$ cat config.mk
export PLATFORM = asap7
export DESIGN_NAME = quad_encoder_counter
export DESIGN_NICKNAME = d
export VERILOG_FILES = /design/src/rtl/rgb_mixer_pkg.sv /design/src/rtl/quad_encoder_counter_debounce.sv /design/src/rtl/quad_encoder_counter.sv
export SDC_FILE = /design/constraint.sdc
export NUM_CORES = 1
export LEC_CHECK = 0
export ABC_AREA = 1
export BUFFER_PORTS_ARGS = -buffer_cell BUFx2_ASAP7_75t_R
export CORE_UTILIZATION = 65
export CORNER = WC
export CTS_BUF_LIST = BUFx8_ASAP7_75t_R
export DETAILED_ROUTE_END_ITERATION = 8
export GPL_ROUTABILITY_DRIVEN = 0
export GPL_TIMING_DRIVEN = 0
export PLACE_DENSITY = 0.92
export SLEW_MARGIN = 20
export SYNTH_ARGS = -nofsm -noshare
export SYNTH_HDL_FRONTEND = slang
export SYNTH_SLANG_ARGS = --single-unit
$ cat constraint.sdc
# times in ps, capacitances in fF
create_clock -name clk -period 635 [get_ports clk]
set_clock_uncertainty 5 [all_clocks]
set_input_delay 31.75 -clock clk [delete_from_list [all_inputs] [get_ports clk]]
set_output_delay 31.75 -clock clk [all_outputs]
set_load 2 [all_outputs]
$ cat src/rtl/rgb_mixer_pkg.sv
// Purpose: constants and decode helpers shared by the RGB mixer encoder and PWM stages.
// Latency: n/a (declarations only).
// Backpressure: n/a.
//
// ENC_WIDTH is also imported by the PWM stage, so position and duty-cycle widths cannot drift apart.
package rgb_mixer_pkg;

    localparam logic DIR_UP   = 1'b1;
    localparam logic DIR_DOWN = 1'b0;

    localparam int ENC_WIDTH        = 8;
    localparam int ENC_DEBOUNCE_LEN = 8;

    // Result of comparing the debounced A/B levels with their previous-cycle copies.
    //   vld    : a single A edge occurred, so the position moves by one
    //   up     : direction of that move (DIR_UP / DIR_DOWN)
    //   glitch : A and B moved together, so the direction is ambiguous and the edge is discarded
    typedef struct packed {
        logic vld;
        logic up;
        logic glitch;
    } quad_dec_t;

    // Only A edges are counted; B merely qualifies the direction. This gives
    // two counts per full quadrature cycle (00 -> 10 -> 11 -> 01 -> 00).
    // After an A edge, A and B differ when the shaft turns clockwise:
    //   A rising with B low, or A falling with B high.
    function automatic quad_dec_t quad_decode(
        input logic a_db,
        input logic a_q,
        input logic b_db,
        input logic b_q
    );
        quad_dec_t dec;
        logic      a_chg;
        logic      b_chg;

        a_chg      = a_db ^ a_q;
        b_chg      = b_db ^ b_q;
        dec.vld    = a_chg & ~b_chg;
        dec.up     = (a_db ^ b_db) ? DIR_UP : DIR_DOWN;
        dec.glitch = a_chg & b_chg;
        return dec;
    endfunction

endpackage

$ cat src/rtl/quad_encoder_counter_debounce.sv
// Purpose: 2-flop synchroniser plus majority-free (all-agree) debounce filter for one raw pad input.
// Latency: a clean level change reaches out after DEBOUNCE_LEN+2 rising edges.
// Backpressure: none; free-running filter, samples every cycle.
//
// Ports:
//   clk, reset_n : clock and asynchronous active-low reset
//   in           : raw pad level, asynchronous to clk, may bounce
//   out          : debounced level; changes only after DEBOUNCE_LEN agreeing samples
module debounce #(
    parameter int DEBOUNCE_LEN = 8          // must be >= 2
) (
    input  logic clk,
    input  logic reset_n,
    input  logic in,
    output logic out
);

    logic                    sync_1;
    logic                    sync_2;
    // Older DEBOUNCE_LEN-1 samples; together with sync_2 they form the
    // DEBOUNCE_LEN-sample window. Folding sync_2 into the window (rather than
    // waiting for it to enter the shift register) saves one cycle of latency.
    logic [DEBOUNCE_LEN-2:0] hist;
    logic [DEBOUNCE_LEN-2:0] hist_nxt;
    logic                    all_hi;
    logic                    all_lo;

    always_comb begin
        hist_nxt    = hist << 1;
        hist_nxt[0] = sync_2;
    end

    assign all_hi = sync_2 & (&hist);
    assign all_lo = ~sync_2 & ~(|hist);

    always_ff @(posedge clk or negedge reset_n) begin
        if (!reset_n) begin
            sync_1 <= 1'b0;
            sync_2 <= 1'b0;
            hist   <= '0;
            out    <= 1'b0;
        end else begin
            sync_1 <= in;
            sync_2 <= sync_1;
            hist   <= hist_nxt;
            // A mixed window means the pad is still bouncing: hold the old level.
            if (all_hi) begin
                out <= 1'b1;
            end else if (all_lo) begin
                out <= 1'b0;
            end
        end
    end

endmodule

$ cat src/rtl/quad_encoder_counter.sv
// Purpose: debounced quadrature decoder producing a WIDTH-bit position (PWM duty cycle) for one encoder.
// Latency: pad edge to value/step/dir is DEBOUNCE_LEN+3 cycles; clear acts at the next edge.
// Backpressure: none; every decoded edge is applied immediately, edges closer than DEBOUNCE_LEN cycles are dropped.
//
// Ports:
//   clk, reset_n : clock and asynchronous active-low reset
//   enc_a, enc_b : raw encoder pads, asynchronous, may bounce
//   clear        : synchronous position reset, wins over a same-cycle step
//   value        : registered position
//   step         : one-cycle pulse per commanded move (also when clamped at a bound)
//   dir          : direction of the last move (1 = up), held between moves
//   glitch       : one-cycle pulse when A and B change in the same cycle
module quad_encoder_counter
    import rgb_mixer_pkg::*;
#(
    parameter int WIDTH        = ENC_WIDTH,
    parameter int DEBOUNCE_LEN = ENC_DEBOUNCE_LEN,
    parameter int SATURATE     = 0              // 0 = wrap modulo 2^WIDTH, 1 = clamp at the bounds
) (
    input  logic             clk,
    input  logic             reset_n,
    input  logic             enc_a,
    input  logic             enc_b,
    input  logic             clear,
    output logic [WIDTH-1:0] value,
    output logic             step,
    output logic             dir,
    output logic             glitch
);

    localparam bit               SAT_EN    = (SATURATE != 0);
    localparam logic [WIDTH-1:0] VALUE_MAX = '1;
    localparam logic [WIDTH-1:0] VALUE_MIN = '0;
    localparam logic [WIDTH-1:0] ONE       = WIDTH'(1);

    logic             a_db;
    logic             b_db;
    logic             a_q;
    logic             b_q;
    quad_dec_t        dec;
    logic [WIDTH-1:0] value_nxt;

    debounce #(
        .DEBOUNCE_LEN (DEBOUNCE_LEN)
    ) u_db_a (
        .clk     (clk),
        .reset_n (reset_n),
        .in      (enc_a),
        .out     (a_db)
    );

    debounce #(
        .DEBOUNCE_LEN (DEBOUNCE_LEN)
    ) u_db_b (
        .clk     (clk),
        .reset_n (reset_n),
        .in      (enc_b),
        .out     (b_db)
    );

    assign dec = quad_decode(a_db, a_q, b_db, b_q);

    // Saturating mode keeps the value pinned at the bound; the step pulse and
    // direction still report the user's intent so the UI can react to it.
    always_comb begin
        value_nxt = value;
        if (dec.up == DIR_UP) begin
            if (!(SAT_EN && (value == VALUE_MAX))) begin
                value_nxt = value + ONE;
            end
        end else begin
            if (!(SAT_EN && (value == VALUE_MIN))) begin
                value_nxt = value - ONE;
            end
        end
    end

    always_ff @(posedge clk or negedge reset_n) begin
        if (!reset_n) begin
            a_q    <= 1'b0;
            b_q    <= 1'b0;
            value  <= '0;
            step   <= 1'b0;
            dir    <= DIR_DOWN;
            glitch <= 1'b0;
        end else begin
            a_q    <= a_db;
            b_q    <= b_db;
            glitch <= dec.glitch;
            if (clear) begin
                // The edge that coincides with clear is swallowed entirely,
                // including its direction, so dir keeps its previous value.
                value <= '0;
                step  <= 1'b0;
            end else if (dec.vld) begin
                value <= value_nxt;
                step  <= 1'b1;
                dir   <= dec.up;
            end else begin
                step  <= 1'b0;
            end
        end
    end

endmodule
==> impl_metrics.ini, run 1 <==
[status]
outcome = completed

[logic_synthesis]
synth_comb_area_leader = simple AND/OR/NAND/NOR gates
synth_compound_area_frac = 0.118
synthCells = 146
yosysTopAreaCell = DFFASRHQNx1
synth_fa_ha_area_frac = 0.00913
synth_xor_area_frac = 0.0645
synth_cell_types = 27
syn_area_sq_um = 22.4
yosysSeqAreaShare = 0.559
ys_ff_latch = 33
synth_top_area_frac = 0.559
yosys_warnings = 1
synthSimpleGateAreaFrac = 0.165
ys_top_cells_by_area = DFFASRHQNx1 (56%), INVx1 (7.0%), OAI21x1 (4.7%)
avgSynthCellArea_sq_um = 0.153

[place]
dpl.hpwl_microns = 261
port_buffers = 15
dp_slack_ps = 186

[sta]
period_share = 0.713
final-max-slew-violation-count = 0
tightest_slew_ps = 215
worst_hold_slack_ps = 0.0793
slew_headroom = 0.327
worst_slack_ps = 183
max_freq_ghz = 2.21
rsz0062_at_grt = false
finalSetupViolations = 0
min_period_ps = 452
timing.final.hold_violations = 0
fin_setup_tns_ps = 0

[clock_network]
clock_sink_count = 33
numCtsBuffers = 5
clkSlewWorstSetupHoldPaths_ps = 21
cts-root-buf = BUFx8
cts_setup_buffers = 0
clock_latency_ps = 66
h-tree-depth = 2
clockBufferDepth = 2
cts_tree = done

[floorplan]
die_w_microns = 7.87
die_area_sq_um = 61.9
initial_core_util = 0.676
die_h_microns = 7.87
core_area_sq_um = 33.1
ios = 16
rows = 21

[grt]
first_global_vias = 1393
grt_max_degree = 34
grtUsageTotal = 0.0806
global_route.overflow_total = 0
grt_pass1_wl_microns = 605

[routing]
wl_m4_microns = 33
ant_nets = 0
vias = 1394
viasPerCell = 5.64
routedWlPerCell_microns = 1.42
wirelength_microns = 351
firstDrtPassIters = 2
drt_iter0_markers = 24
wl_m2_microns = 116
dr_wl_m3_microns = 190
drcViolationCount = 0

[final_layout]
nets = 210
nFillCells = 138
finish.utilization = 0.833
area_delta_synth_final_pct = 23.1
antennaDiodeCount = 0
drive_gt1_frac = 0.244

[power]
leakagePower_nw = 249
ir_drop_mv = 5.46
power_density_nw_per_um2 = 5720

[setup_path]
worstSetupEndpointType = register
max_stage_delay_ps = 117
path_class = register to register
cp_cell_sequence = XNOR2x2 > FAx1 > INVx1 > OAI21x1 > NOR2x2 > NAND2x1 > NAND2x1 > AND2x2 > OAI21x1
path_max_fanout = 6
worst_setup_path_start_kind = register
cp_data_required_time_ps = 667
cp_data_arrival_time_ps = 484
cp_slowest_cell = DFFASRHQNx1

[worst_hold_path]
hp-class = input pin to asynchronous set/reset pin

[flow_run]
drv_cap = 0
[worst paths after layout]
check	startpoint	end	slack (ps)	cells after the start
setup / recovery	u_db_b.out	value[6]	183	9
hold reg to reg	u_db_a.sync_1	u_db_a.sync_2	64	1
setup reg to reg	u_db_b.out	value[6]	183	9
hold / removal	reset_n	u_db_b.sync_1	0.08	1
max in group asynchronous	reset_n	value[7]	579	1
min in group clk	enc_b	u_db_b.sync_1	13	3
[layout make-up]
type                            count  area, sq um  area share
Clock buffer                        6         1.05      0.0381
Tap cell                           42         1.22      0.0445
Inverter                           38         1.69      0.0614
Tie cell                           33         1.44      0.0524
Clock inverter                      2        0.117     0.00424
Multi-Input combinational cell     72         7.98       0.290
Buffer                              2        0.146     0.00529
Sequential cell                    33         12.5       0.454
Timing Repair Buffer               19         1.39      0.0503
[cells in the final DEF (no fill, tap or decap), drive strengths merged]
| master | instances |
|---|---|
| AND2 | 4 |
| AND3 | 3 |
| AND4 | 2 |
| AND5 | 2 |
| AO21 | 4 |
| AO22 | 1 |
| AO32 | 2 |
| AOI21 | 4 |
| BUF | 27 |
| DFFASRHQN | 33 |
| FA | 1 |
| INV | 40 |
| NAND2 | 6 |
| NAND3 | 1 |
| NOR2 | 11 |
| OA21 | 4 |
| OAI21 | 9 |
| OR2 | 2 |
| OR3 | 3 |
| OR4 | 2 |
| OR5 | 2 |
| TIEHI | 33 |
| XNOR2 | 3 |
| XOR2 | 6 |
[cells in the mapped netlist]
library cell and count:
NAND2x1 6, BUFx2 2, OA21x2 4, OR3x1 3, INVx2 2, XNOR2x2 3, TIEHIx1 1, AND2x2 3
AND5x1 2, AND2x4 1, AND4x1 2, AO32x1 2, DFFASRHQNx1 33, OR5x1 2, AO22x1 1, OR4x1 2
INVx1 36, NAND3x1 1, OAI21x1 9, XOR2x2 6, AND3x1 3, FAx1 1, NOR2x1 10, AO21x1 4
NOR2x2 1, OR2x2 2, AOI21x1 4
[report_power, final]
| part | total, mW | switching (mW) | leakage, nW | internal (mW) |
|---|---|---|---|---|
| combinational | 0.0665 | 0.0377 | 154 | 0.0286 |
| sequential | 0.0487 | 0.00409 | 74.3 | 0.0445 |
| clock | 0.0423 | 0.0165 | 21.2 | 0.0257 |
| total | 0.157 | 0.0583 | 249 | 0.0989 |
[cell families after synthesis]
logic type	count (synthesis)
buffers and inverters	40
AO/OA/AOI/OAI	24
other	1
flip-flops	33
AND/OR/NAND/NOR	38
adder cells (fa/ha/maj)	1
XOR/XNOR	9
[timing repair]
| item | in CTS | in global routing |
|---|---|---|
| hold endpoints to repair | 2 | 0 |
| gates resized for setup | 0 | 0 |
| hold buffers | 4 | 0 |
[stage by stage]
step	total power [mW]	std cells	area, sq um
6_report	0.157	247	27.5
5_1_grt	0.163	247	27.5
4_1_cts	0.157	247	27.5
3_5_place_dp	0.115	235	26.1
3_3_place_gp	0.113	235	26.1
2_1_floorplan	0.104	178	23.8
[critical path, delay by kind of cell, from the launching register on]
family / cells / cell delay [ps]
buffers and inverters: 1 / 31
adders and majority gates: 1 / 38
DFF: 1 / 117
and+or+nand+nor: 4 / 102
AOI/OAI and AO/OA: 2 / 42
xor gates and xnor gates: 1 / 85
[per-layer routing]
metal,part of all wire,vias up,track usage
M4,0.094,16,0.0326
M7,0,-,0
M2,0.33,767,0.163
M5,0.031,0,0.0267
M3,0.54,78,0.174
M1,-,533,-
M6,0,0,0
[state kept, by name (all words and copies together), names as in the netlist]
register,count
u_db_b.out,1
u_db_b.sync_2,1
value,8
dir,1
u_db_a.sync_1,1
u_db_b.sync_1,1
u_db_a.sync_2,1
a_q,1
step,1
u_db_a.hist,7
glitch,1
u_db_a.out,1
b_q,1
u_db_b.hist,7
Note: power is estimated with default switching activity, not from simulation.
==> run 2, diff against run 1 <==
- CORE_UTILIZATION: 65 -> 55
- PLACE_DENSITY: 0.92 -> 0.83
- clock period: 635 -> 370 ps (I/O delays scaled with it)
==> impl_metrics.ini, run 2 (synthesized netlist as in run 1, its figures left out) <==
[floorplan]
die_area_sq_um = 70.2
rows = 23
die_h_microns = 8.38
initial_core_util = 0.570
die_w_microns = 8.38
core_area_sq_um = 39.2
ios = 16

[place]
dpl.hpwl_microns = 249
dp.cells = 239
dp_slack_ps = -80.0
port_buffers = 15

[power]
p_sw_uw = 104
power.share.sequential = 0.303
ir_drop_mv = 3.42
power_density_nw_per_um2 = 9490
switching_share = 0.378
pwr-share-clk = 0.244
pwr-share-comb = 0.453
leakagePower_nw = 272
p_int_uw = 170

[setup_path]
cp_data_arrival_time_ps = 457
worstSetupStartpoint = u_db_b.out
worst_setup_path_start_kind = register
cp_cell_sequence = XOR2x2 > XOR2x2 > INVx2 > NOR2x2 > NAND2x1 > NAND2x1 > AND2x2 > OAI21x1
max_stage_delay_ps = 112
crit_cells = 8
crit_buf_inv = 1
worstSetupEndpointType = register
r2r_cells = 8
path_max_fanout = 7
r2r-start = u_db_b.out
critical-path-top-delay-family = XOR/XNOR gates
path_class = register to register
cp_slowest_cell = DFFASRHQNx1
cp_data_required_time_ps = 401

[routing]
dr_wl_m3_microns = 200
wirelength_microns = 366
firstDrtPassIters = 2
wl_m4_microns = 29
routedWlPerCell_microns = 1.38
viasPerCell = 5.52
highest_layer = M5
wl_m2_microns = 127
ant_nets = 0
drcViolationCount = 0
vias = 1469
drt_iter0_markers = 5

[clock_network]
cts-root-buf = BUFx8
clockBufferDepth = 2
h-tree-depth = 2
clock_latency_ps = 66
numCtsBuffers = 5
clkSlewWorstSetupHoldPaths_ps = 21
cts_tree = done
clock_sink_count = 33

[final_layout]
regMostFlops = value
mostFrequentLayoutCell = INVx1
antennaDiodeCount = 0
regArea_sq_um = 12.5
largest_reg_flops = 8
stdcell_count = 266
nFillCells = 187
multiInputGateArea_sq_um = 8.15
top_regs = value (8), u_db_a.hist (7), u_db_b.hist (7)
final_cell_mix = INVx1 (35), DFFASRHQNx1 (33), TIEHIx1 (33)
area_delta_synth_final_pct = 29.4
nets = 225
drive_gt1_frac = 0.314

[sta]
tightest_slew_ps = 213
final-max-slew-violation-count = 0
rsz0062_at_grt = true
worst_hold_slack_ps = 11.9
finalSetupViolations = 7
period_share = 1.15
max_freq_ghz = 2.35
worst_slack_ps = -56.4
min_period_ps = 426
fin_setup_tns_ps = -272
slew_headroom = 0.334
timing.final.hold_violations = 0

[status]
outcome = complete, but fails checks
violations = negative setup slack

[flow_run]
drv_cap = 0

[grt]
grtUsageTotal = 0.0713
global_route.overflow_total = 0
grt_max_degree = 34
grt_pass1_wl_microns = 624
first_global_vias = 1450

[worst_hold_path]
hp-class = input pin to asynchronous set/reset pin
==> run 2: cell count changes in the layout (fill, tap and decap cells not counted) <==
cell,previous run,this run
NOR2x1,10,8
INVx3,1,0
AND2x2,3,2
INVx4,0,1
AND2x4,1,2
INVx1,37,35
NOR2x2,1,3
BUFx8,6,5
BUFx3,0,6
BUFx2,21,30
INVx2,2,5
==> run 2: routing by layer <==
layer	global-route usage	vias to the layer above
M7	0	-
M6	0	0
M5	0.0258	0
M4	0.0222	14
M3	0.157	71
M2	0.144	821
M1	-	563
==> run 2: through the flow <==
stage	util	power, mW	area (sq um)
2_1_floorplan	-	0.179	23.8
3_3_place_gp	0.668	0.194	26.2
3_5_place_dp	0.668	0.197	26.2
4_1_cts	0.734	0.273	28.8
5_1_grt	0.738	0.284	28.9
6_report	0.738	0.275	28.9
==> run 2: layout make-up <==
type / count / area share
flip-flops and latches: 33 / 0.432
multi-input cells: 72 / 0.282
repair buffers: 34 / 0.0882
inverters: 38 / 0.0589
tie cells: 33 / 0.0499
well taps: 46 / 0.0463
clock buffers: 5 / 0.0302
clock inverters: 3 / 0.00705
plain buffers: 2 / 0.00554
==> run 2: final timing paths <==
kind | end | slack, ps
worst max-delay path | value[6] | -56
worst min-delay path | value[4] | 12
worst max register to register | value[6] | -56
worst min register to register | u_db_a.sync_2 | 63
max in group asynchronous | u_db_b.hist[2] | 304
min in group clk | value[0] | 24
==> run 2: power groups by stage <==
stage | Clock, mW | Combinational [mW] | Sequential, mW
detailed placement | 0 | 0.112 | 0.0847
global placement | 0 | 0.110 | 0.0843
global route | 0.0706 | 0.130 | 0.0837
CTS | 0.0680 | 0.122 | 0.0830
finish | 0.0671 | 0.124 | 0.0831
floorplan | 0 | 0.0954 | 0.0837
==> run 2: repair_timing <==
item                                    4_1_cts  5_1_grt
endpoints found under the setup margin        9        8
hold buffers                                  8        0
endpoints found under the hold margin        36        0
setup buffers                                 9        2
gates resized for setup                       4        0
pin swaps                                     7        4
==> run 3, diff against run 2 <==
--- a/constraint.sdc
+++ b/constraint.sdc
@@ -5,2 +5,2 @@
 set_output_delay 18.5 -clock clk [all_outputs]
-set_load 2 [all_outputs]
+set_load 0.5 [all_outputs]
==> impl_metrics.ini, run 3 (synthesized netlist as in run 1, its figures left out) <==
[status]
outcome = complete, but fails checks
violations = negative setup slack

[setup_path]
worst_setup_path_start_kind = register
worstSetupEndpointType = register
path_max_fanout = 7
path_class = register to register
cp_data_required_time_ps = 400
cp_data_arrival_time_ps = 457

[clock_network]
clkSlewWorstSetupHoldPaths_ps = 20
cts_tree = done
cts-root-buf = BUFx8
clock_sink_count = 33
numCtsBuffers = 5
clockBufferDepth = 2
clock_latency_ps = 66
h-tree-depth = 2

[final_layout]
antennaDiodeCount = 0
mostFrequentLayoutCell = INVx1
top_regs = value (8), u_db_a.hist (7), u_db_b.hist (7)
postLayoutCellArea_sq_um = 29.0
largest_reg_flops = 8
nets = 222
stdcell_count = 263
regMostFlops = value
final_cell_mix = INVx1 (36), DFFASRHQNx1 (33), TIEHIx1 (33)
area_delta_synth_final_pct = 29.5
drive_gt1_frac = 0.300
finish.utilization = 0.738

[sta]
final-max-slew-violation-count = 0
worst_slack_ps = -56.4
tightest_slew_ps = 222
rsz0062_at_grt = true
min_period_ps = 426
slew_headroom = 0.306
timing.final.hold_violations = 0
finalSetupViolations = 7
max_freq_ghz = 2.35
period_share = 1.15
fin_setup_tns_ps = -278

[floorplan]
die_h_microns = 8.38
core_area_sq_um = 39.2
die_area_sq_um = 70.2
die_w_microns = 8.38
ios = 16
rows = 23
initial_core_util = 0.570

[routing]
firstDrtPassIters = 2
wl_m4_microns = 33
drcViolationCount = 0
viasPerCell = 5.46
wirelength_microns = 352
highest_layer = M5
routedWlPerCell_microns = 1.34
wl_m2_microns = 116
ant_nets = 0
dr_wl_m3_microns = 191
drt_iter0_markers = 32
vias = 1437

[grt]
grtUsageTotal = 0.0689
first_global_vias = 1424
grt_pass1_wl_microns = 601
grt_max_degree = 34
global_route.overflow_total = 0

[flow_run]
drv_cap = 0

[worst_hold_path]
hp-class = input pin to register

[place]
dpl.hpwl_microns = 255
dp_slack_ps = -80.2
dpl_cell_area_sq_um = 26.2
port_buffers = 15
dp.cells = 239

[power]
leakagePower_nw = 275
ir_drop_mv = 2.99
power_density_nw_per_um2 = 9570
run 3: power by group:
group          leakage (nW)  switching (mW)  internal, mW
clock                  21.2          0.0278        0.0442
combinational           180          0.0638        0.0581
sequential             74.3         0.00652        0.0764
total                   275          0.0981         0.179
run 3: worst paths after layout:
kind	start	endpoint	slack [ps]	cells past startpoint
setup / recovery	u_db_b.out	value[5]	-56	7
hold / removal	enc_a	u_db_a.sync_1	0.3	3
setup reg to reg	u_db_b.out	value[5]	-56	7
hold reg to reg	u_db_a.sync_1	u_db_a.sync_2	66	1
max in group asynchronous	reset_n	u_db_b.sync_2	300	2
min in group asynchronous	reset_n	value[6]	10	2
run 3: stage by stage:
stage	hold slack (ps)	total power, mW
3_3_place_gp	20.2	0.190
6_report	0.338	0.277
5_1_grt	0.165	0.287
4_1_cts	0.292	0.274
3_5_place_dp	20.4	0.193
2_1_floorplan	-14.7	0.175
run 3: final cells by class:
type	count	area, sq um
flip-flops and latches	33	12.5
fillers	172	10.3
multi-input cells	72	8.15
repair buffers	32	2.55
inverters	38	1.71
tie cells	33	1.44
well taps	46	1.34
clock buffers	6	1.05
clock inverters	2	0.117
plain buffers	1	0.0875
run 3: timing repair:
item | CTS | global route
endpoints found under the hold margin | 35 | 0
setup endpoints to repair | 9 | 8
setup buffers | 9 | 2
hold buffers | 6 | 0
resized for setup | 4 | 3
pin swaps | 7 | 8
run 3: worst max-delay path: stages (launching register included):
cell and delay [ps]:
DFFASRHQNx1 111, XOR2x2 75, XOR2x2 73, NAND2x1 25
NOR2x1 23, NOR2x1 27, AO21x1 37, OAI21x1 18
run 3: layer usage:
layer	GRT usage	up-vias
M1	-	557
M2	0.133	789
M3	0.152	78
M4	0.0228	13
M5	0.0296	0
M6	0	0
M7	0	-
